Note: the PDK is modified. The flow below ran on ASAP7 with modified .lib files, in which the cells' delays, pin capacitances and power were randomly rescaled. The results are therefore not those of the original ASAP7. The other PDK files (.lef, .gds, wire RC) are unchanged.

`config.mk`:
```
export PLATFORM = asap7
export DESIGN_NAME = pattern_playback_ctrl
export DESIGN_NICKNAME = d
export VERILOG_FILES = /design/src/rtl/pattern_playback_ctrl.sv
export SDC_FILE = /design/constraint.sdc
export NUM_CORES = 1
export LEC_CHECK = 0
export ABC_AREA = 1
export BUFFER_PORTS_ARGS = -buffer_cell BUFx2_ASAP7_75t_R
export CORE_ASPECT_RATIO = 1.25
export CORE_UTILIZATION = 45
export CORNER = WC
export DETAILED_ROUTE_END_ITERATION = 10
export PLACE_DENSITY = 0.71
export SLEW_MARGIN = 10
export SYNTH_ARGS = -nofsm -noshare
export SYNTH_HDL_FRONTEND = slang
export SYNTH_SLANG_ARGS = --single-unit
export TNS_END_PERCENT = 100
export WC_NLDM_LIB_FILES = /design/modified/asap7sc7p5t_AO_RVT_SS_nldm_211120.lib /design/modified/asap7sc7p5t_INVBUF_RVT_SS_nldm_220122.lib /design/modified/asap7sc7p5t_OA_RVT_SS_nldm_211120.lib /design/modified/asap7sc7p5t_SIMPLE_RVT_SS_nldm_211120.lib /design/modified/asap7sc7p5t_SEQ_RVT_SS_nldm_220123.lib
```
`constraint.sdc`:
```
# times in ps, capacitances in fF
create_clock -name clk -period 366 [get_ports clk]
set_input_delay 18.3 -clock clk [delete_from_list [all_inputs] [get_ports clk]]
set_output_delay 18.3 -clock clk [all_outputs]
set_load 2 [all_outputs]
```
`src/rtl/pattern_playback_ctrl.sv`:
```
// Pattern ROM sequencer: paces the ROM address at a selectable frame rate and
// registers each fetched word after the ROM latency, flagging it with a strobe.
module pattern_playback_ctrl #(
  parameter int unsigned CLOCK_FREQUENCY = 200000000,
  parameter int unsigned REFRESH_RATE    = 10,
  parameter int unsigned ROM_DEPTH       = 36,
  parameter int unsigned ADDR_WIDTH      = 6,
  parameter int unsigned DATA_WIDTH      = 64,
  parameter int unsigned ROM_LATENCY     = 2
) (
  input  logic                  clk,
  input  logic                  resetn,
  input  logic                  cmd_play,
  input  logic                  cmd_pause,
  input  logic                  cmd_step,
  input  logic                  cmd_restart,
  input  logic [1:0]            mode,
  input  logic [1:0]            rate_sel,
  output logic [ADDR_WIDTH-1:0] rom_addr,
  input  logic [DATA_WIDTH-1:0] rom_dout,
  output logic [DATA_WIDTH-1:0] dout,
  output logic                  frame_strobe,
  output logic [1:0]            state,
  output logic                  done
);

  localparam int unsigned BASE_PERIOD = CLOCK_FREQUENCY / REFRESH_RATE;
  localparam int unsigned LW = (ROM_LATENCY > 1) ? $clog2(ROM_LATENCY) : 1;
  localparam logic [ADDR_WIDTH-1:0] LAST = ADDR_WIDTH'(ROM_DEPTH - 1);
  localparam logic [LW-1:0] LAT_LAST = LW'(ROM_LATENCY - 1);

  generate
    if (BASE_PERIOD <= ROM_LATENCY || ROM_DEPTH < 2 || (2 ** ADDR_WIDTH) < ROM_DEPTH) begin : g_bad_params
      $error("pattern_playback_ctrl: illegal parameter combination");
    end
  endgenerate

  typedef enum logic [1:0] {S_IDLE = 2'd0, S_RUN = 2'd1, S_PAUSED = 2'd2, S_DONE = 2'd3} state_e;

  state_e                state_q, state_d;
  logic [ADDR_WIDTH-1:0] addr_q, addr_d;
  logic                  dir_up_q, dir_up_d;
  logic [31:0]           cnt_q, cnt_d;
  logic [1:0]            rate_q, rate_d;
  logic [1:0]            mode_q, mode_d;
  logic                  pend_q, pend_d;
  logic [LW-1:0]         lat_q, lat_d;
  logic [DATA_WIDTH-1:0] dout_q, dout_d;
  logic                  strobe_q, strobe_d;

  logic [ADDR_WIDTH-1:0] adv_addr;
  logic                  adv_dir_up, adv_moves;
  logic [31:0]           period;
  logic                  capture, fetch, do_adv, run_step;

  // Next address/direction for one advance, using the live mode so a mode
  // change lands at the next advance; endpoints recompute the direction.
  always_comb begin
    adv_addr   = addr_q;
    adv_dir_up = 1'b1;
    adv_moves  = 1'b1;
    case (mode)
      2'd1: begin
        adv_dir_up = dir_up_q;
        if (addr_q == LAST)      adv_dir_up = 1'b0;
        else if (addr_q == '0)   adv_dir_up = 1'b1;
        adv_addr = adv_dir_up ? addr_q + ADDR_WIDTH'(1) : addr_q - ADDR_WIDTH'(1);
      end
      2'd2: begin
        if (addr_q == LAST) adv_moves = 1'b0;
        else                adv_addr  = addr_q + ADDR_WIDTH'(1);
      end
      default: adv_addr = (addr_q == LAST) ? '0 : addr_q + ADDR_WIDTH'(1);
    endcase
  end

  always_comb begin
    state_d  = state_q;
    addr_d   = addr_q;
    dir_up_d = dir_up_q;
    cnt_d    = cnt_q;
    rate_d   = rate_q;
    mode_d   = mode_q;
    pend_d   = pend_q;
    lat_d    = lat_q;
    dout_d   = dout_q;
    strobe_d = 1'b0;
    fetch    = 1'b0;
    do_adv   = 1'b0;
    run_step = 1'b0;
    period   = 32'(BASE_PERIOD) << rate_q;
    capture  = pend_q && (lat_q == LAT_LAST);

    if (cmd_restart) begin
      addr_d   = '0;
      dir_up_d = 1'b1;
      cnt_d    = '0;
      fetch    = 1'b1;
      if (state_q == S_DONE) state_d = S_IDLE;
    end else if (cmd_pause) begin
      if (state_q == S_RUN) state_d = S_PAUSED;
    end else if (cmd_play) begin
      case (state_q)
        S_IDLE: begin
          state_d = S_RUN;
          cnt_d   = '0;
          rate_d  = rate_sel;
          mode_d  = mode;
        end
        S_PAUSED: state_d = S_RUN;
        S_DONE: begin
          state_d  = S_RUN;
          addr_d   = '0;
          dir_up_d = 1'b1;
          cnt_d    = '0;
          rate_d   = rate_sel;
          mode_d   = mode;
          fetch    = 1'b1;
        end
        default: run_step = 1'b1;
      endcase
    end else begin
      if (cmd_step && !pend_q && (state_q == S_IDLE || state_q == S_PAUSED)) do_adv = 1'b1;
      if (state_q == S_RUN) run_step = 1'b1;
    end

    if (run_step) begin
      if (cnt_q == period - 32'd1) begin
        cnt_d  = '0;
        do_adv = 1'b1;
        rate_d = rate_sel;
      end else begin
        cnt_d = cnt_q + 32'd1;
      end
      if (capture && mode_q == 2'd2 && addr_q == LAST) state_d = S_DONE;
    end

    if (do_adv) begin
      mode_d   = mode;
      dir_up_d = adv_dir_up;
      if (adv_moves) begin
        addr_d = adv_addr;
        fetch  = 1'b1;
      end else if (state_q == S_RUN && !pend_q) begin
        // Reached the last frame by stepping, then resumed: nothing left to play.
        state_d = S_DONE;
      end
    end

    // A new fetch supersedes any one in flight; only the newest address lands.
    if (fetch) begin
      pend_d = 1'b1;
      lat_d  = '0;
    end else if (pend_q) begin
      if (capture) begin
        pend_d   = 1'b0;
        dout_d   = rom_dout;
        strobe_d = 1'b1;
      end else begin
        lat_d = lat_q + LW'(1);
      end
    end
  end

  always_ff @(posedge clk or negedge resetn) begin
    if (!resetn) begin
      state_q  <= S_IDLE;
      addr_q   <= '0;
      dir_up_q <= 1'b1;
      cnt_q    <= '0;
      rate_q   <= '0;
      mode_q   <= '0;
      pend_q   <= 1'b1;
      lat_q    <= '0;
      dout_q   <= '0;
      strobe_q <= 1'b0;
    end else begin
      state_q  <= state_d;
      addr_q   <= addr_d;
      dir_up_q <= dir_up_d;
      cnt_q    <= cnt_d;
      rate_q   <= rate_d;
      mode_q   <= mode_d;
      pend_q   <= pend_d;
      lat_q    <= lat_d;
      dout_q   <= dout_d;
      strobe_q <= strobe_d;
    end
  end

  assign rom_addr     = addr_q;
  assign dout         = dout_q;
  assign frame_strobe = strobe_q;
  assign state        = state_q;
  assign done         = (state_q == S_DONE);

endmodule

```
`asap7_excerpts/config.mk`:
```
# Excerpt of asap7/config.mk
# The design's config.mk overrides what is set with ?=.
export DONT_USE_CELLS          = *x1p*_ASAP7* *xp*_ASAP7*
export DONT_USE_CELLS          += SDF* ICG*
export PLACE_DENSITY ?= 0.60
export MIN_ROUTING_LAYER       ?= M2
export MIN_CLK_ROUTING_LAYER   ?= M4
export MAX_ROUTING_LAYER       ?= M7
```
`asap7_excerpts/tech.lef`:
```
# Excerpt of asap7/lef/asap7_tech_1x_201209.lef
LAYER M2
  TYPE ROUTING ;
  DIRECTION HORIZONTAL ;
  WIDTH 0.018 ;
  PITCH 0.045 0.036 ;
END M2
LAYER M3
  TYPE ROUTING ;
  DIRECTION VERTICAL ;
  PITCH 0.036 ;
  WIDTH 0.018 ;
END M3
LAYER M4
  TYPE ROUTING ;
  DIRECTION HORIZONTAL ;
  PITCH 0.048 ;
  WIDTH 0.024 ;
END M4
LAYER M5
  TYPE ROUTING ;
  DIRECTION VERTICAL ;
  PITCH 0.048 ;
  WIDTH 0.024 ;
END M5
LAYER M6
  TYPE ROUTING ;
  DIRECTION HORIZONTAL ;
  PITCH 0.064 ;
  WIDTH 0.032 ;
END M6
LAYER M7
  TYPE ROUTING ;
  DIRECTION VERTICAL ;
  PITCH 0.064 ;
  WIDTH 0.032 ;
  TYPE ROUTING ;
  DIRECTION VERTICAL ;
END M7
# Excerpt of asap7/lef/asap7sc7p5t_28_R_1x_220121a.lef
SITE asap7sc7p5t
  CLASS CORE ;
  SIZE 0.054 BY 0.270 ;
END asap7sc7p5t
```
`asap7_excerpts/setRC.tcl`:
```
# Excerpt of asap7/setRC.tcl
# Resistance in kohm and capacitance in fF, per um of wire. Final timing uses extracted values instead.
set_layer_rc -layer M2 -resistance 4.62311E-02 -capacitance 1.84542E-01
set_layer_rc -layer M3 -resistance 3.63251E-02 -capacitance 1.53955E-01
set_layer_rc -layer M4 -resistance 2.03083E-02 -capacitance 1.89434E-01
set_layer_rc -layer M5 -resistance 1.93005E-02 -capacitance 1.71593E-01
set_layer_rc -layer M6 -resistance 1.18619E-02 -capacitance 1.76146E-01
set_layer_rc -layer M7 -resistance 1.25311E-02 -capacitance 1.47030E-01
set_wire_rc -signal -resistance 3.23151E-02 -capacitance 1.73323E-01
set_wire_rc -clock -resistance 5.13971E-02 -capacitance 1.44549E-01
```
`asap7_excerpts/modified/cells.lib`:
```
/* modified .lib (not the original values) */
/* An excerpt, not the whole library; the values are the modified ones that the flow read. Cells:
   for some kinds of gate, the type with the most total area after synthesis (run 1). It also covers
   part of the worst setup path after layout (run 1). Some of that path's arcs have their delay
   table, with only the index points near the path's slews and loads. Of an arc's conditions, only
   those that set its delay on the path are kept. Further tables are examples, with their first few
   index points only. Units and nominal conditions, the same in each file, are given once. Other
   cells, attributes and tables are omitted. */
/* /design/modified/asap7sc7p5t_AO_RVT_SS_nldm_211120.lib (modified) */
library (asap7sc7p5t_AO_RVT_SS_nldm_211120) {
  delay_model : table_lookup;
  capacitive_load_unit (1,ff);
  leakage_power_unit : "1pW";
  time_unit : "1ps";
  voltage_unit : "1V";
  nom_voltage : 0.63;
  lu_table_template (delay_template_7x7_x1) {
    variable_1 : input_net_transition;
    variable_2 : total_output_net_capacitance;
  }
  power_lut_template (power_template_7x7_x1) {
    variable_1 : input_transition_time;
    variable_2 : total_output_net_capacitance;
  }
  cell (AO31x2_ASAP7_75t_R) {
    area : 0.23328;
    pin (Y) {
      direction : output;
      function : "(A1 * A2 * A3) + (B)";
      max_capacitance : 92.16;
      timing () {
        related_pin : "A3";
        timing_sense : positive_unate;
        timing_type : combinational;
        cell_fall (delay_template_7x7_x1) {
          index_1 ("10, 20, 40");
          index_2 ("1.44, 2.88");
          values ( \
            "21.5547, 24.7744", \
            "23.3437, 26.5588", \
            "26.6769, 29.9038" \
          );
        }
      }
    }
    pin (A1) {
      direction : input;
      capacitance : 1.13758;
    }
    pin (A2) {
      direction : input;
      capacitance : 1.05695;
    }
    pin (A3) {
      direction : input;
      capacitance : 1.0466;
    }
    pin (B) {
      direction : input;
      capacitance : 0.953734;
    }
  }
  cell (AOI21x1_ASAP7_75t_R) {
    area : 0.11664;
    leakage_power () {
      value : 940.56;
    }
    pin (Y) {
      direction : output;
      function : "(!A1 * !B) + (!A2 * !B)";
      max_capacitance : 23.04;
      internal_power () {
        related_pin : "B";
        when : "(!A1 * !A2)";
        rise_power (power_template_7x7_x1) {
          index_1 ("5, 10, 20");
          index_2 ("0.36, 0.72, 1.44");
          values ( \
            "0.148482, 0.150301, 0.152069", \
            "0.145924, 0.146888, 0.14939", \
            "0.14297, 0.14392, 0.145025" \
          );
        }
      }
    }
    pin (A1) {
      direction : input;
      capacitance : 1.14269;
    }
    pin (A2) {
      direction : input;
      capacitance : 0.982741;
    }
    pin (B) {
      direction : input;
      capacitance : 1.18365;
    }
  }
}
/* /design/modified/asap7sc7p5t_INVBUF_RVT_SS_nldm_220122.lib (modified) */
library (asap7sc7p5t_INVBUF_RVT_SS_nldm_211120) {
  lu_table_template (delay_template_7x7_x1) {
    variable_1 : input_net_transition;
    variable_2 : total_output_net_capacitance;
  }
  power_lut_template (power_template_7x7_x1) {
    variable_1 : input_transition_time;
    variable_2 : total_output_net_capacitance;
  }
  cell (BUFx10_ASAP7_75t_R) {
    area : 0.20412;
    pin (Y) {
      direction : output;
      function : "A";
      max_capacitance : 368.64;
      timing () {
        related_pin : "A";
        timing_sense : positive_unate;
        timing_type : combinational;
        cell_rise (delay_template_7x7_x1) {
          index_1 ("10, 20, 40");
          index_2 ("11.52, 23.04");
          values ( \
            "31.7881, 39.6234", \
            "35.3866, 43.2255", \
            "42.1959, 49.9387" \
          );
        }
      }
    }
    pin (A) {
      direction : input;
      capacitance : 1.50557;
    }
  }
  cell (BUFx2_ASAP7_75t_R) {
    area : 0.0729;
    leakage_power () {
      value : 905.232;
    }
    pin (Y) {
      direction : output;
      function : "A";
      max_capacitance : 92.16;
    }
    pin (A) {
      direction : input;
      capacitance : 0.67871;
    }
  }
  cell (BUFx3_ASAP7_75t_R) {
    area : 0.08748;
    pin (Y) {
      direction : output;
      function : "A";
      max_capacitance : 92.16;
      timing () {
        related_pin : "A";
        timing_sense : positive_unate;
        timing_type : combinational;
        cell_fall (delay_template_7x7_x1) {
          index_1 ("20, 40, 80");
          index_2 ("2.88, 5.76");
          values ( \
            "31.133, 36.3913", \
            "37.5751, 42.8532", \
            "47.7282, 53.2374" \
          );
        }
      }
    }
    pin (A) {
      direction : input;
      capacitance : 0.787527;
    }
  }
  cell (BUFx6f_ASAP7_75t_R) {
    area : 0.1458;
    pin (Y) {
      direction : output;
      function : "A";
      max_capacitance : 184.32;
      timing () {
        related_pin : "A";
        timing_sense : positive_unate;
        timing_type : combinational;
        cell_rise (delay_template_7x7_x1) {
          index_1 ("20, 40");
          index_2 ("11.52, 23.04");
          values ( \
            "33.9544, 45.7683", \
            "40.1492, 51.9547" \
          );
        }
      }
    }
    pin (A) {
      direction : input;
      capacitance : 1.49978;
    }
  }
  cell (INVx1_ASAP7_75t_R) {
    area : 0.04374;
    leakage_power () {
      value : 289.935;
    }
    pin (Y) {
      direction : output;
      function : "!A";
      max_capacitance : 46.08;
      timing () {
        related_pin : "A";
        timing_sense : negative_unate;
        timing_type : combinational;
        cell_rise (delay_template_7x7_x1) {
          index_1 ("5, 10, 20");
          index_2 ("0.72, 1.44");
          values ( \
            "6.85586, 10.0901", \
            "8.0768, 11.3333", \
            "10.4949, 13.8199" \
          );
        }
      }
      internal_power () {
        related_pin : "A";
        rise_power (power_template_7x7_x1) {
          index_1 ("5, 10, 20");
          index_2 ("0.72, 1.44, 2.88");
          values ( \
            "0.0901257, 0.091517, 0.0925061", \
            "0.0875493, 0.0895325, 0.0906983", \
            "0.0845973, 0.0859684, 0.0874294" \
          );
        }
      }
    }
    pin (A) {
      direction : input;
      capacitance : 0.746608;
    }
  }
}
/* /design/modified/asap7sc7p5t_OA_RVT_SS_nldm_211120.lib (modified) */
library (asap7sc7p5t_OA_RVT_SS_nldm_211120) {
  lu_table_template (delay_template_7x7_x1) {
    variable_1 : input_net_transition;
    variable_2 : total_output_net_capacitance;
  }
  cell (OA21x2_ASAP7_75t_R) {
    area : 0.10206;
    leakage_power () {
      value : 1222.88;
    }
    pin (Y) {
      direction : output;
      function : "(A1 * B) + (A2 * B)";
      max_capacitance : 92.16;
      timing () {
        related_pin : "A1";
        timing_sense : positive_unate;
        timing_type : combinational;
        cell_rise (delay_template_7x7_x1) {
          index_1 ("5, 10");
          index_2 ("1.44, 2.88, 5.76");
          values ( \
            "25.9697, 30.9596, 39.6689", \
            "27.2864, 32.2832, 40.9953" \
          );
        }
      }
    }
    pin (A1) {
      direction : input;
      capacitance : 0.646386;
    }
    pin (A2) {
      direction : input;
      capacitance : 0.684084;
    }
    pin (B) {
      direction : input;
      capacitance : 0.669826;
    }
  }
}
/* /design/modified/asap7sc7p5t_SIMPLE_RVT_SS_nldm_211120.lib (modified) */
library (asap7sc7p5t_SIMPLE_RVT_SS_nldm_211120) {
  lu_table_template (delay_template_7x7_x1) {
    variable_1 : input_net_transition;
    variable_2 : total_output_net_capacitance;
  }
  cell (AND2x2_ASAP7_75t_R) {
    area : 0.08748;
    pin (Y) {
      direction : output;
      function : "(A * B)";
      max_capacitance : 92.16;
      timing () {
        related_pin : "A";
        timing_sense : positive_unate;
        timing_type : combinational;
        cell_fall (delay_template_7x7_x1) {
          index_1 ("5, 10, 20, 40");
          index_2 ("1.44, 2.88, 5.76");
          values ( \
            "19.3393, 22.4164, 27.6299", \
            "20.3845, 23.4657, 28.6773", \
            "22.6873, 25.7758, 30.9882", \
            "27.5024, 30.5794, 35.8122" \
          );
        }
      }
    }
    pin (A) {
      direction : input;
      capacitance : 0.510145;
    }
    pin (B) {
      direction : input;
      capacitance : 0.559042;
    }
  }
  cell (AND3x1_ASAP7_75t_R) {
    area : 0.08748;
    leakage_power () {
      value : 814.212;
    }
    pin (Y) {
      direction : output;
      function : "(A * B * C)";
      max_capacitance : 46.08;
    }
    pin (A) {
      direction : input;
      capacitance : 0.625482;
    }
    pin (B) {
      direction : input;
      capacitance : 0.582692;
    }
    pin (C) {
      direction : input;
      capacitance : 0.581791;
    }
  }
  cell (NAND2x1_ASAP7_75t_R) {
    area : 0.08748;
    leakage_power () {
      value : 469.154;
    }
    pin (Y) {
      direction : output;
      function : "(!A) + (!B)";
      max_capacitance : 46.08;
      timing () {
        related_pin : "A";
        timing_sense : negative_unate;
        timing_type : combinational;
        cell_rise (delay_template_7x7_x1) {
          index_1 ("5, 10");
          index_2 ("0.72, 1.44");
          values ( \
            "17.3606, 22.8654", \
            "19.2676, 24.8196" \
          );
        }
      }
    }
    pin (A) {
      direction : input;
      capacitance : 1.11913;
    }
    pin (B) {
      direction : input;
      capacitance : 1.11858;
    }
  }
  cell (NOR2x1_ASAP7_75t_R) {
    area : 0.08748;
    leakage_power () {
      value : 757.417;
    }
    pin (Y) {
      direction : output;
      function : "(!A * !B)";
      max_capacitance : 46.08;
      timing () {
        related_pin : "A";
        timing_sense : negative_unate;
        timing_type : combinational;
        cell_rise (delay_template_7x7_x1) {
          index_1 ("5, 10, 20");
          index_2 ("0.72, 1.44, 2.88");
          values ( \
            "10.4585, 13.9461, 20.8451", \
            "11.6826, 15.196, 22.1234", \
            "13.8017, 17.3413, 24.3109" \
          );
        }
      }
    }
    pin (A) {
      direction : input;
      capacitance : 1.29748;
    }
    pin (B) {
      direction : input;
      capacitance : 1.3188;
    }
  }
  cell (TIEHIx1_ASAP7_75t_R) {
    area : 0.04374;
    leakage_power () {
      value : 0.56426;
    }
    pin (H) {
      direction : output;
      function : "1";
    }
  }
  cell (XOR2x2_ASAP7_75t_R) {
    area : 0.16038;
    leakage_power () {
      value : 1514.1;
    }
    pin (Y) {
      direction : output;
      function : "(A * !B) + (!A * B)";
      max_capacitance : 92.16;
      timing () {
        related_pin : "A";
        timing_sense : positive_unate;
        timing_type : combinational;
        when : "!B";
        cell_fall (delay_template_7x7_x1) {
          index_1 ("5, 10");
          index_2 ("1.44, 2.88, 5.76");
          values ( \
            "31.0715, 35.4184, 42.4449", \
            "32.0725, 36.418, 43.4409" \
          );
        }
      }
    }
    pin (A) {
      direction : input;
      capacitance : 1.06754;
    }
    pin (B) {
      direction : input;
      capacitance : 1.13546;
    }
  }
}
/* /design/modified/asap7sc7p5t_SEQ_RVT_SS_nldm_220123.lib (modified) */
library (asap7sc7p5t_SEQ_RVT_SS_nldm_220123) {
  lu_table_template (delay_template_7x7) {
    variable_1 : input_net_transition;
    variable_2 : total_output_net_capacitance;
  }
  power_lut_template (passive_power_template_7x1) {
    variable_1 : input_transition_time;
  }
  cell (DFFASRHQNx1_ASAP7_75t_R) {
    area : 0.37908;
    leakage_power () {
      value : 2963.25;
    }
    pin (QN) {
      direction : output;
      function : "IQN";
      max_capacitance : 46.08;
      timing () {
        related_pin : "CLK";
        timing_sense : non_unate;
        timing_type : rising_edge;
        cell_fall (delay_template_7x7) {
          index_1 ("20, 40, 80");
          index_2 ("2.88, 5.76");
          values ( \
            "67.8485, 80.5864", \
            "72.1351, 84.8644", \
            "78.988, 91.7302" \
          );
        }
      }
    }
    pin (CLK) {
      direction : input;
      capacitance : 0.460021;
      internal_power () {
        when : "(!D * !RESETN * !SETN * !QN)";
        rise_power (passive_power_template_7x1) {
          index_1 ("5, 10");
          values ( \
            "0.258967, 0.257049" \
          );
        }
      }
    }
    pin (D) {
      direction : input;
      capacitance : 0.55948;
    }
    pin (RESETN) {
      direction : input;
      capacitance : 0.746267;
    }
    pin (SETN) {
      direction : input;
      capacitance : 1.08799;
    }
    ff (IQN,IQNN) {
      clear : "!SETN";
      clocked_on : "CLK";
      next_state : "!D";
      preset : "!RESETN";
    }
  }
}
```
# results with the modified .lib
==> Word level (Yosys, flattened, before mapping) <==
Cells that the tools add are included.
{ "word_totals": {"register_bits": 112, "latchBits": 0, "mem_bits_rw": 0, "mem_bits_ro": 0, "input_bits": 74, "output_inout_bits": 74, "wordCells": 130, "mem_count": 0} }
{ "op_classes": {"n_addsub": 5, "multipliers": 0, "div_mod_pow": 0, "order_cmp": 0, "eq_ne": 14, "shift": 1, "muxes": 75, "n_bitwise": 1, "n_reduce_logical": 24} }
{ "op_table": {"columns": ["op", "count"], "rows": [
  ["$mux 32", 6],
  ["$mux 6", 9],
  ["$mux 2", 22],
  ["$mux 1", 37],
  ["$add 32x1->32 const B", 1],
  ["$eq 32x32->1", 1],
  ["$shl 25x2->32 const A", 1],
  ["$sub 32x1->32 const B", 1],
  ["$pmux 6 s2", 1],
  ["$reduce_bool 3->1", 4],
  ["$reduce_and 3->1", 3],
  ["$eq 2x2->1 const B", 4],
  ["$add 6x1->6 const B", 1],
  ["$eq 6x6->1 const B", 1],
  ["$logic_and 1x1->1", 6],
  ["$logic_not 6->1", 1],
  ["$ne 2x1->1 const B", 3],
  ["$ne 3x1->1 const B", 2],
  ["$reduce_bool 2->1", 3],
  ["$sub 6x1->6 const B", 1],
  ["$eq 2x1->1 const B", 2],
  ["$ne 4x4->1 const B", 1],
  ["$reduce_and 4->1", 1],
  ["$reduce_or 3->1", 1],
  ["other kinds (7)", 7]
]} }

==> Depth between registers and ports, before layout <==
Gate-level depths: netlist (run 1).
{ "logic_depth": {"word_depth": 12, "depth_mapped": 14, "depth_no_buf": 12} }

==> Least setup slack after synthesis (run 1) <==
OpenSTA, ideal clock, no wires.
{ "synth_path": {"kind": "register -> register", "from": "reg rate_q[1]", "to": "reg lat_q", "setup_time_ps": 20.8, "arrival_ps": 395.6, "required_time_ps": 345.2, "setup_slack_ps": -50.3, "stages_incl_launch_ff": 12, "path_buffers": 3, "path_cell_list": "DFFASRHQNx1 BUFx4f XOR2x2 AND3x1 NOR2x1 AND2x2 AND2x2 AO31x2 AOI21x1 BUFx4f BUFx6f OA21x2"} }
{ "synth_via": {"elab_chain_cells": 8, "word_cells_on_any_way": 10, "classes_between": "add/sub: 1; eq/ne: 2; shift: 1; mux: 4; reduce/logical: 2"} }
{ "synth_lines": {"columns": ["element", "line", "source"], "rows": [
  ["from (decl)", "44", "logic [1:0] rate_q, rate_d;"],
  ["from (signal assigned)", "182", "rate_q <= rate_d;"],
  ["$shl 25x2->32 *", "91", "period = 32'(BASE_PERIOD) << rate_q;"],
  ["$sub 32x1->32 *", "128", "if (cnt_q == period - 32'd1) begin"],
  ["$eq 32x32->1 *", "128", null],
  ["$mux 1 *", "128", null],
  ["$mux 1 *", "127", "if (run_step) begin"],
  ["$mux 1 *", "138", "if (do_adv) begin"],
  ["$ne 2x1->1 (no line) or $reduce_bool 2->1 (tied branches)", null, null],
  ["$reduce_and 2->1 (no line)", null, null],
  ["to (signal assigned)", "185", "lat_q <= lat_d;"],
  ["to (decl)", "47", "logic [LW-1:0] lat_q, lat_d;"]
]} }
Mark *: on every way between the ends. The rest lies on a longest branch, timed or not.
A chain may end at the register's enable or synchronous reset.

==> Final worst setup path (run 1) <==
{ "layout_path": {"from": "reg rate_q[1]", "to": "reg dout_q[28], in the netlist dout[28]"} }
{ "layout_via": {"elab_chain_cells": 8} }
{ "layout_lines": {"columns": ["element", "line", "source"], "rows": [
  ["$shl 25x2->32", "91", null],
  ["$sub 32x1->32", "128", null],
  ["$eq 32x32->1", "128", null],
  ["$mux 1", "128", null],
  ["$mux 1", "127", null],
  ["$mux 1", "138", null],
  ["$not 1->1 (no line)", null, null],
  ["$reduce_and 3->1 (no line)", null, null],
  ["to (signal assigned)", "186", "dout_q <= dout_d;"],
  ["to (decl)", "48", "logic [DATA_WIDTH-1:0] dout_q, dout_d;"]
]} }
Every way passes these cells.

==> The excerpt's cells in the synthesized netlist (run 1) <==
{ "synth_cell_usage": {"columns": ["cell", "count", "total_area_um2"], "rows": [
  ["DFFASRHQNx1", 112, 42.457],
  ["AOI21x1", 150, 17.496],
  ["INVx1", 223, 9.754],
  ["XOR2x2", 27, 4.330],
  ["NOR2x1", 46, 4.024],
  ["AND3x1", 45, 3.937],
  ["AND2x2", 38, 3.324],
  ["BUFx2", 18, 1.312],
  ["OA21x2", 12, 1.225],
  ["BUFx6f", 6, 0.875],
  ["NAND2x1", 3, 0.262],
  ["AO31x2", 1, 0.233],
  ["TIEHIx1", 1, 0.044],
  ["other types (11)", 73, 8.281],
  ["all cells", 755, 97.555]
]} }

==> Slew, load and delay along the final worst setup path (run 1) <==
With extracted wires. A load is pins plus wire; the timer also models wire resistance, so a delay can differ from the table's value at that load.
{ "layout_path_start": {"kind": "register -> register", "launch_clock_arrival_ps": 97.7} }
{ "layout_arcs": {"columns": ["cell", "arc", "edges", "input_wire_delay_ps", "input_slew_ps", "load_fF", "arc_delay_ps"], "rows": [
  ["DFFASRHQNx1", "CLK to QN", "rise to fall", 0.0, 50.7, 3.72, 77.5],
  ["BUFx3", "A to Y", "fall to fall", 0.4, 43.5, 4.92, 42.1],
  ["AND2x4", "B to Y", "fall to fall", 0.2, 23.4, 2.67, 21.5],
  ["XOR2x2", "A to Y", "fall to fall", 0.4, 9.6, 0.59, 29.4],
  ["AND2x2", "A to Y", "fall to fall", 0.0, 11.2, 0.57, 18.8],
  ["AND2x2", "A to Y", "fall to fall", 0.0, 7.3, 1.50, 19.9],
  ["AND3x4", "A to Y", "fall to fall", 0.2, 10.2, 2.10, 23.1],
  ["AO31x2", "A3 to Y", "fall to fall", 0.2, 10.8, 1.94, 22.7],
  ["AOI21x1", "A2 to Y", "fall to rise", 0.2, 12.0, 1.58, 15.3],
  ["BUFx6f", "A to Y", "rise to rise", 0.1, 23.7, 12.45, 34.3],
  ["BUFx10", "A to Y", "rise to rise", 4.4, 37.7, 20.48, 45.6],
  ["AOI21x1", "A2 to Y", "rise to fall", 4.9, 41.4, 1.58, 16.2],
  ["AOI21x1", "B to Y", "fall to rise", 0.2, 34.7, 0.94, 17.1]
]} }
{ "layout_path_end": {"arrival_ps": 492.6, "required_time_ps": 446.5, "setup_slack_ps": -46.1} }

# results with the modified .lib
==> summary by stage, run 1 <==
Clocking
The number of levels in the clock H-tree is 3. TritonCTS built the clock tree. Buffers inserted during clock tree synthesis total 9. After clock tree synthesis, the clock-pin slew on the worst setup and hold paths is 63 ps.

The clock latency on the worst-skew pair is 103 ps. CTS saw 112 sinks. The cell chosen for the clock root is BUFx4_ASAP7_75t_R. No sink is reached through more buffers than the 2 on the longest clock path.

Min path
The path class of the tightest hold or removal check is input pin to flop.

Floorplan
The number of primary I/O pins is 148. The total die area is 280 um^2. The height of the die is 18.5 um. The initial utilization of the core area, before any placement, comes to 0.459. The die width is 15.2 um. The placeable core region is 213 um^2. The initialized floorplan defines 60 standard-cell rows.

Status
The run finished, with violations left. The checks that failed: negative setup slack.

Logic synthesis
In this run, synthesis produced a sequential element count of 112. Counting every instance in the synthesized netlist gives 755. For this run, the register share of the synthesized area comes to 0.435. For this run, the number of Yosys warnings is 1. After synthesis, the mean cell area works out to 0.129 um^2. After synthesis, the cell types taking the most area are DFFASRHQNx1_ASAP7_75t_R, AOI21x1_ASAP7_75t_R, INVx1_ASAP7_75t_R. The cell taking the most area after synthesis is DFFASRHQNx1_ASAP7_75t_R. The cell area that synthesis handed to floorplanning was 97.6 um^2.

Of the post-synthesis cell area, the dominant cell type holds 0.435. The number of distinct standard cells referenced by the synthesized netlist is 24.

Place
The worst-case setup slack after placement is -60.9 ps. The half-perimeter wire length of the detailed placement result is 1.61 mm. Routability-driven placement finished with a final weighted congestion of 0.577. Port buffering added 147 buffers.

The number of placed instances, taps included, is 1172. The area of placed instances is 121 um^2.

Cells and area
The most common cell after layout, fill and taps aside is BUFx2_ASAP7_75t_R. The final layout contains 1369 nets. The final design instance area without fill is 142 um^2. The layout has 1015 filler cells. At the end of the flow the core is filled with cells to 0.667. The non-filler instance count after layout is 1420. In the final layout, the share of cells above drive strength 1 is 0.424. In the layout the commonest cells are BUFx2_ASAP7_75t_R, INVx1_ASAP7_75t_R, AOI21x1_ASAP7_75t_R.

The number of antenna diodes is 0. The layout overhead on the synthesized area is 45.3%.

Route
The detailed router finished its first iteration with 179 violations. The routed wire length is 2.49 mm. The number of nets with antenna violations after routing is 0. In the routed design, unresolved DRC markers number 0. The first detailed-routing pass ran for 4 iterations.

Dividing the detail-routed wire length by the instance count gives 1.75 um. Across all layers, the routed design uses 8569 vias. Using the TritonRoute via totals, the vias-per-cell ratio works out to 6.03.

STA
The routed design could run at a clock period as short as 412 ps. Across the routed clock network, the largest skew measured is 12.9 ps. The number of max-slew violations in the final report came to 0. The count of endpoints failing hold in the final timing report is 0. After layout, the worst setup slack is -46.1 ps. Summed over all failing endpoints, the final setup total negative slack is -3523 ps. Dividing the final minimum period by the clock period gives 1.13. The post-route worst hold slack is 1.54 ps. The maximum clock frequency is 2.43 GHz. The worst-margin pin slew is 245 ps. The headroom to the max-slew limit is 0.234. Setup violations remaining at the end of the flow were counted as 97. Setup repair after global routing could not meet its margin everywhere.

Critical path
On the critical path the largest part of the delay comes from buffers and inverters. STA classifies the critical path endpoint as a flop. Walking the worst path, the cells encountered are BUFx3, AND2x4, XOR2x2, AND2x2, AND2x2, AND3x4, AO31x2, AOI21x1, BUFx6f, BUFx10, AOI21x1, AOI21x1.

The worst setup path is launched from a flop. The most frequent cell on the critical path is AOI21x1_ASAP7_75t_R. The worst setup path is of the flop to flop kind. At the worst endpoint, the required time is 447 ps.

The count of buffering cells on the critical path with inverters included is 3. The worst stage delay on the critical path is 78 ps. The highest-delay cell along the critical path is DFFASRHQNx1_ASAP7_75t_R. Data on the critical path arrives at its endpoint at 493 ps.

The worst-path maximum fanout is 17.

Global route
The number of global-route vias before repair was 8260. The first global-routing pass estimated 3.96 mm of wire. After global routing the overflow that remains totals 0. The maximum number of pins on one net before global-route repair is 50. The overall fraction of global-route tracks in use is 0.110.

Flow run
The max-cap violation count is 0.

Pwr
The overall power consumption is 1.00 mW. The total power per unit cell area is 7060 nW/um^2. The leakage component of the power is 814 nW.

VDD sags by at most 3730 uV.
synthesized netlist by cell type:
library cell and instances:
XOR2x2_ASAP7_75t_R 27, AND2x2_ASAP7_75t_R 38, AND3x1_ASAP7_75t_R 45, TIEHIx1_ASAP7_75t_R 1, AOI22x1_ASAP7_75t_R 15, NOR2x1_ASAP7_75t_R 46
OAI21x1_ASAP7_75t_R 6, OA21x2_ASAP7_75t_R 12, AO31x2_ASAP7_75t_R 1, AO21x1_ASAP7_75t_R 21, INVx1_ASAP7_75t_R 223, INVx2_ASAP7_75t_R 2
NAND2x1_ASAP7_75t_R 3, BUFx4f_ASAP7_75t_R 4, NOR3x1_ASAP7_75t_R 2, BUFx6f_ASAP7_75t_R 6, AND4x1_ASAP7_75t_R 12, AOI221x1_ASAP7_75t_R 1
BUFx2_ASAP7_75t_R 18, OA211x2_ASAP7_75t_R 4, AOI21x1_ASAP7_75t_R 150, AND5x1_ASAP7_75t_R 4, AO221x1_ASAP7_75t_R 2, DFFASRHQNx1_ASAP7_75t_R 112
final cells by class:
class / count / area [um^2] / share of cell area
flip-flops and latches: 112 / 42.5 / 0.299
clock buffers: 9 / 0.919 / 0.00648
tie cells: 112 / 4.90 / 0.0346
inverters: 225 / 9.89 / 0.0697
clock inverters: 7 / 1.56 / 0.0110
well taps: 120 / 3.50 / 0.0247
repair buffers: 445 / 35.4 / 0.250
multi-input cells: 390 / 43.2 / 0.304
final timing paths:
kind	end	depth (start not counted)	startpoint	slack, ps
min in group asynchronous	dout[57]$_DFFE_PN0P_	4	resetn	7
setup / recovery	dout[28]$_DFFE_PN0P_	12	rate_q[1]$_DFFE_PN0P_	-46
hold reg to reg	mode_q[0]$_DFFE_PN0P_	1	mode_q[0]$_DFFE_PN0P_	50
max in group asynchronous	pend_q$_DFF_PN1_	4	resetn	219
hold / removal	dout[21]$_DFFE_PN0P_	6	rom_dout[21]	2
setup reg to reg	dout[28]$_DFFE_PN0P_	12	rate_q[1]$_DFFE_PN0P_	-46
worst register-to-register path, delay by kind of cell, from the launching register on:
family | cells | stage delay [ps]
AOI/OAI and AO/OA | 4 | 77
xor gates and xnor gates | 1 | 30
buffers and inverters | 3 | 127
DFF | 1 | 77
and+or+nand+nor | 4 | 84
power breakdown:
part | internal, mW | switching, mW | leakage [nW]
clock network | 0.0553 | 0.120 | 12.5
registers | 0.369 | 0.0243 | 195
logic | 0.187 | 0.244 | 607
registers in the layout (all words and copies together), names as in the netlist:
register and cells:
dir_up_q 1, pend_q 1, state 2, frame_strobe 1
mode_q 2, rom_addr 6, dout 64, cnt_q 32
lat_q 1, rate_q 2
cells by family (layout without fill, tap and decap cells):
| family | after synthesis | after routing | share of synthesized area |
|---|---|---|---|
| flops | 112 | 112 | 0.435 |
| xor+xnor | 27 | 27 | 0.0444 |
| other cells | 1 | 112 | 0.000448 |
| buf+inv | 253 | 686 | 0.128 |
| compound gates | 212 | 212 | 0.253 |
| simple gates | 150 | 151 | 0.139 |
metal layers:
| layer | vias to the layer above | GRT usage | wire length (um) |
|---|---|---|---|
| M1 | 3304 | - | - |
| M2 | 4603 | 0.217 | 760 |
| M3 | 561 | 0.244 | 1350 |
| M4 | 101 | 0.0439 | 296 |
| M5 | 0 | 0.0284 | 89 |
| M6 | 0 | 0 | 0 |
| M7 | - | 0 | 0 |
what timing repair did:
action                     CTS  global route
hold endpoints to repair   108             7
setup buffers                5             6
gates cloned                 6             0
hold buffers               208             7
resized for setup           19            13
setup endpoints to repair   98           101
pin swaps                   25             6
No activity file was read; power rests on OpenSTA's default activity.
==> run 2: changes to the inputs <==
ABC_AREA = not set   (was 1)
PLACE_DENSITY = not set   (was 0.71)
PLACE_DENSITY_LB_ADDON = 0.1   (was not set)
# results with the modified .lib
==> summary by stage, run 2 <==
Logic synthesis
The commonest register cell after synthesis is DFFASRHQNx1_ASAP7_75t_R. The mean instance size in the synthesized netlist is 0.140 um^2. For this run, the register share of the synthesized area comes to 0.481. The cell with the most instances after synthesis is DFFASRHQNx1_ASAP7_75t_R. The number of distinct standard cells referenced by the synthesized netlist is 32. After synthesis, the cell types taking the most area are DFFASRHQNx1_ASAP7_75t_R, AO32x1_ASAP7_75t_R, NOR2x1_ASAP7_75t_R. For this run, the number of Yosys warnings is 1. The post-synthesis cell count is 631. In this run, synthesis produced a sequential element count of 112. Of the post-synthesis cell area, the dominant cell type holds 0.481. After synthesis, the most frequently instantiated cells are DFFASRHQNx1_ASAP7_75t_R, INVx1_ASAP7_75t_R, NOR2x1_ASAP7_75t_R. The cell area after technology mapping is 88.3 um^2. Counting flops with an async set or reset pin after synthesis yields a share of 1.00. The largest total area in the synthesized netlist belongs to DFFASRHQNx1_ASAP7_75t_R.

Cells and area
The register with the most flip-flops in the layout has 64 of them. Relative to the synthesized area, the layout overhead comes to 55.1%. The number of antenna diodes is 0. The library cell used most frequently in the layout, excluding fill and tap cells, is BUFx2_ASAP7_75t_R. The non-filler instance count after layout is 1327. The final design instance area without fill is 137 um^2. The final-stage net count is 1282.

In the layout the commonest cells are BUFx2_ASAP7_75t_R, DFFASRHQNx1_ASAP7_75t_R, TIEHIx1_ASAP7_75t_R. The share of post-route cells with drive strength above 1 is 0.495.

Pwr
For this design the ratio of total power to cell area is 6410 nW/um^2. The part of the total power dissipated in combinational logic is 0.383. The clock share of power is 0.180. The maximum ir drop on the vdd rail is 2660 uV. The analysis attributes to cell leakage a power of 829 nW.

The internal power of the cells totals 569 uW. In this run the power spent charging and discharging nets is 308 uW. The share of total power dissipated in sequential elements is 0.437. Of the total power, the share spent switching nets is 0.351. The overall power consumption is 879 uW.

Route
The detailed-router iteration count before antenna repair is 4. Dividing the detail-routed wire length by the instance count gives 1.88 um. The violation count after the first detailed-routing iteration is 292. The final route contains 8496 vias. Using the TritonRoute via totals, the vias-per-cell ratio works out to 6.40. The number of nets with antenna violations after routing is 0. The final layout contains routed wiring with a total length of 2.50 mm. The remaining routing DRC violations is 0.

STA
The post-route worst hold slack is 9.03 ps. The count of endpoints failing hold in the final timing report is 0. The maximum clock frequency is 1.90 GHz. The number of max-slew violations in the final report is 0.

Headroom to the max-slew limit came out at 0.215. Setup repair after global routing could not meet its margin everywhere. The post-route clock period utilization is 1.44.

Setup violations remaining at the end of the flow were counted as 104. The worst-margin pin slew is 251 ps. Counting I/O delays and the setup requirement, the final critical path takes 526 ps. Across the routed clock network, the largest skew measured is 8.48 ps. In the post-route analysis, the smallest setup slack over all paths is -160 ps.

Place
The area of placed instances is 113 um^2. The global placer's final weighted congestion is 0.566. The cell total after placement is 1064. Input and output buffers added on the ports amount to 147. The half-perimeter wire length of the detailed placement result is 1.50 mm.

Critical path
The worst-path maximum fanout is 5. At the worst endpoint, the arrival time is 606 ps. For the worst setup path, the data required time is 445 ps. STA classifies the critical path startpoint as a flop. The category of the worst setup path capture point is a flop. The kind of critical path is flop to flop.

Clocking
Clock tree synthesis selected as its root buffer the cell BUFx4_ASAP7_75t_R. The number of buffers inserted during clock tree synthesis is 9. The longest clock path from root to sink contains 2 buffers.

TritonCTS built the clock tree. The clock input transition at the sequential cells of the worst setup and hold paths is 47 ps. The number of levels in the clock H-tree is 3. The clock sink count is 112. At the later pin of the worst-skew pair, clock insertion delay measures 98 ps.

Floorplan
The total area inside the core boundary comes to 192 um^2. The initialized floorplan defines 57 standard-cell rows. The total die area is 257 um^2. Pin placement for this block handled 148 I/O pins. The initial core utilization is 0.460. From left edge to right edge, the die measures 14.5 um. The height of the die is 17.7 um.

Global route
The first global-routing pass estimated 3.86 mm of wire. The global-route congestion overflow total is 0. The maximum number of pins on one net before global-route repair is 64.

The overall fraction of global-route tracks in use is 0.116. The number of global-route vias before repair was 8229.

Status
The checks that failed: negative setup slack. The run finished, with violations left.

Flow run
The tool flagged a number of max-cap violations equal to 0.

Min path
The tightest min-delay check is of the input pin to flop type.
-- run 2: cell count changes after synthesis, moves of 15 or more --
cell and change:
AO32x1_ASAP7_75t_R +63, OR3x1_ASAP7_75t_R +29, NAND2x1_ASAP7_75t_R +15, AOI21x1_ASAP7_75t_R -146, XOR2x2_ASAP7_75t_R -19, NOR2x1_ASAP7_75t_R +31, INVx1_ASAP7_75t_R -119, BUFx2_ASAP7_75t_R +21
OR2x2_ASAP7_75t_R +17
-- run 2: final cells by class --
cell class	instances	area, um^2
multi-input combinational	373	38.8
timing repair buffer	496	41.3
tie	112	4.90
sequential	112	42.5
inverter	104	4.58
clock buffer	10	0.991
fill	884	54.9
clock inverter	6	0.729
tap	114	3.32
-- run 2: power groups by stage --
stage / Combinational (mW) / Sequential (mW) / Clock [mW]
2_1_floorplan: 0.162 / 0.389 / 0
5_1_grt: 0.350 / 0.386 / 0.168
3_3_place_gp: 0.264 / 0.390 / 0
4_1_cts: 0.321 / 0.383 / 0.161
3_5_place_dp: 0.266 / 0.391 / 0
6_report: 0.336 / 0.384 / 0.159
-- run 2: cell families after synthesis --
group           share of synthesized area
simple gates                        0.230
flops                               0.481
compound gates                      0.171
other cells                      0.000495
xor+xnor                           0.0309
fa+ha+maj                         0.00149
buf+inv                            0.0857
-- run 2: final timing paths --
check	start	to	slack, ps	cells past startpoint
max	cnt_q[2]$_DFFE_PN0P_	cnt_q[25]$_DFFE_PN0P_	-160	8
min	cmd_restart	state[0]$_DFF_PN0_	9	5
max reg2reg	cnt_q[2]$_DFFE_PN0P_	cnt_q[25]$_DFFE_PN0P_	-160	8
min reg2reg	dout[27]$_DFFE_PN0P_	dout[27]$_DFFE_PN0P_	52	1
max in group asynchronous	resetn	pend_q$_DFF_PN1_	207	4
min in group asynchronous	resetn	dout[33]$_DFFE_PN0P_	19	4
-- run 2: through the flow --
stage	utilization	setup TNS (ps)	worst slack, ps
finish	0.714	-12746	-160
global route	0.714	-13784	-170
CTS	0.701	-12556	-160
detailed placement	0.590	-10390	-167
global placement	0.590	-10104	-163
floorplan	-	-9410	-194
-- run 2: worst max-delay path: stages, from the launching register on --
cell and delay (ps):
DFFASRHQNx1_ASAP7_75t_R 64, OR4x1_ASAP7_75t_R 75, OR2x2_ASAP7_75t_R 48, OR3x1_ASAP7_75t_R 69
OR5x1_ASAP7_75t_R 91, BUFx3_ASAP7_75t_R 41, OR4x1_ASAP7_75t_R 66, XNOR2x2_ASAP7_75t_R 36
AND2x2_ASAP7_75t_R 17
-- run 2: routing by layer --
layer,wire [um],track usage
M2,785,0.241
M5,88,0.0358
M4,283,0.0219
M3,1340,0.264
M6,0,0
M7,0,0.00113
-- run 2: timing repair --
action | in CTS | in global routing
pin swaps | 29 | 39
hold buffers | 205 | 0
setup endpoints to repair | 106 | 105
hold endpoints to repair | 106 | 0
setup buffers | 20 | 10
resized for setup | 60 | 19
cloned | 11 | 5
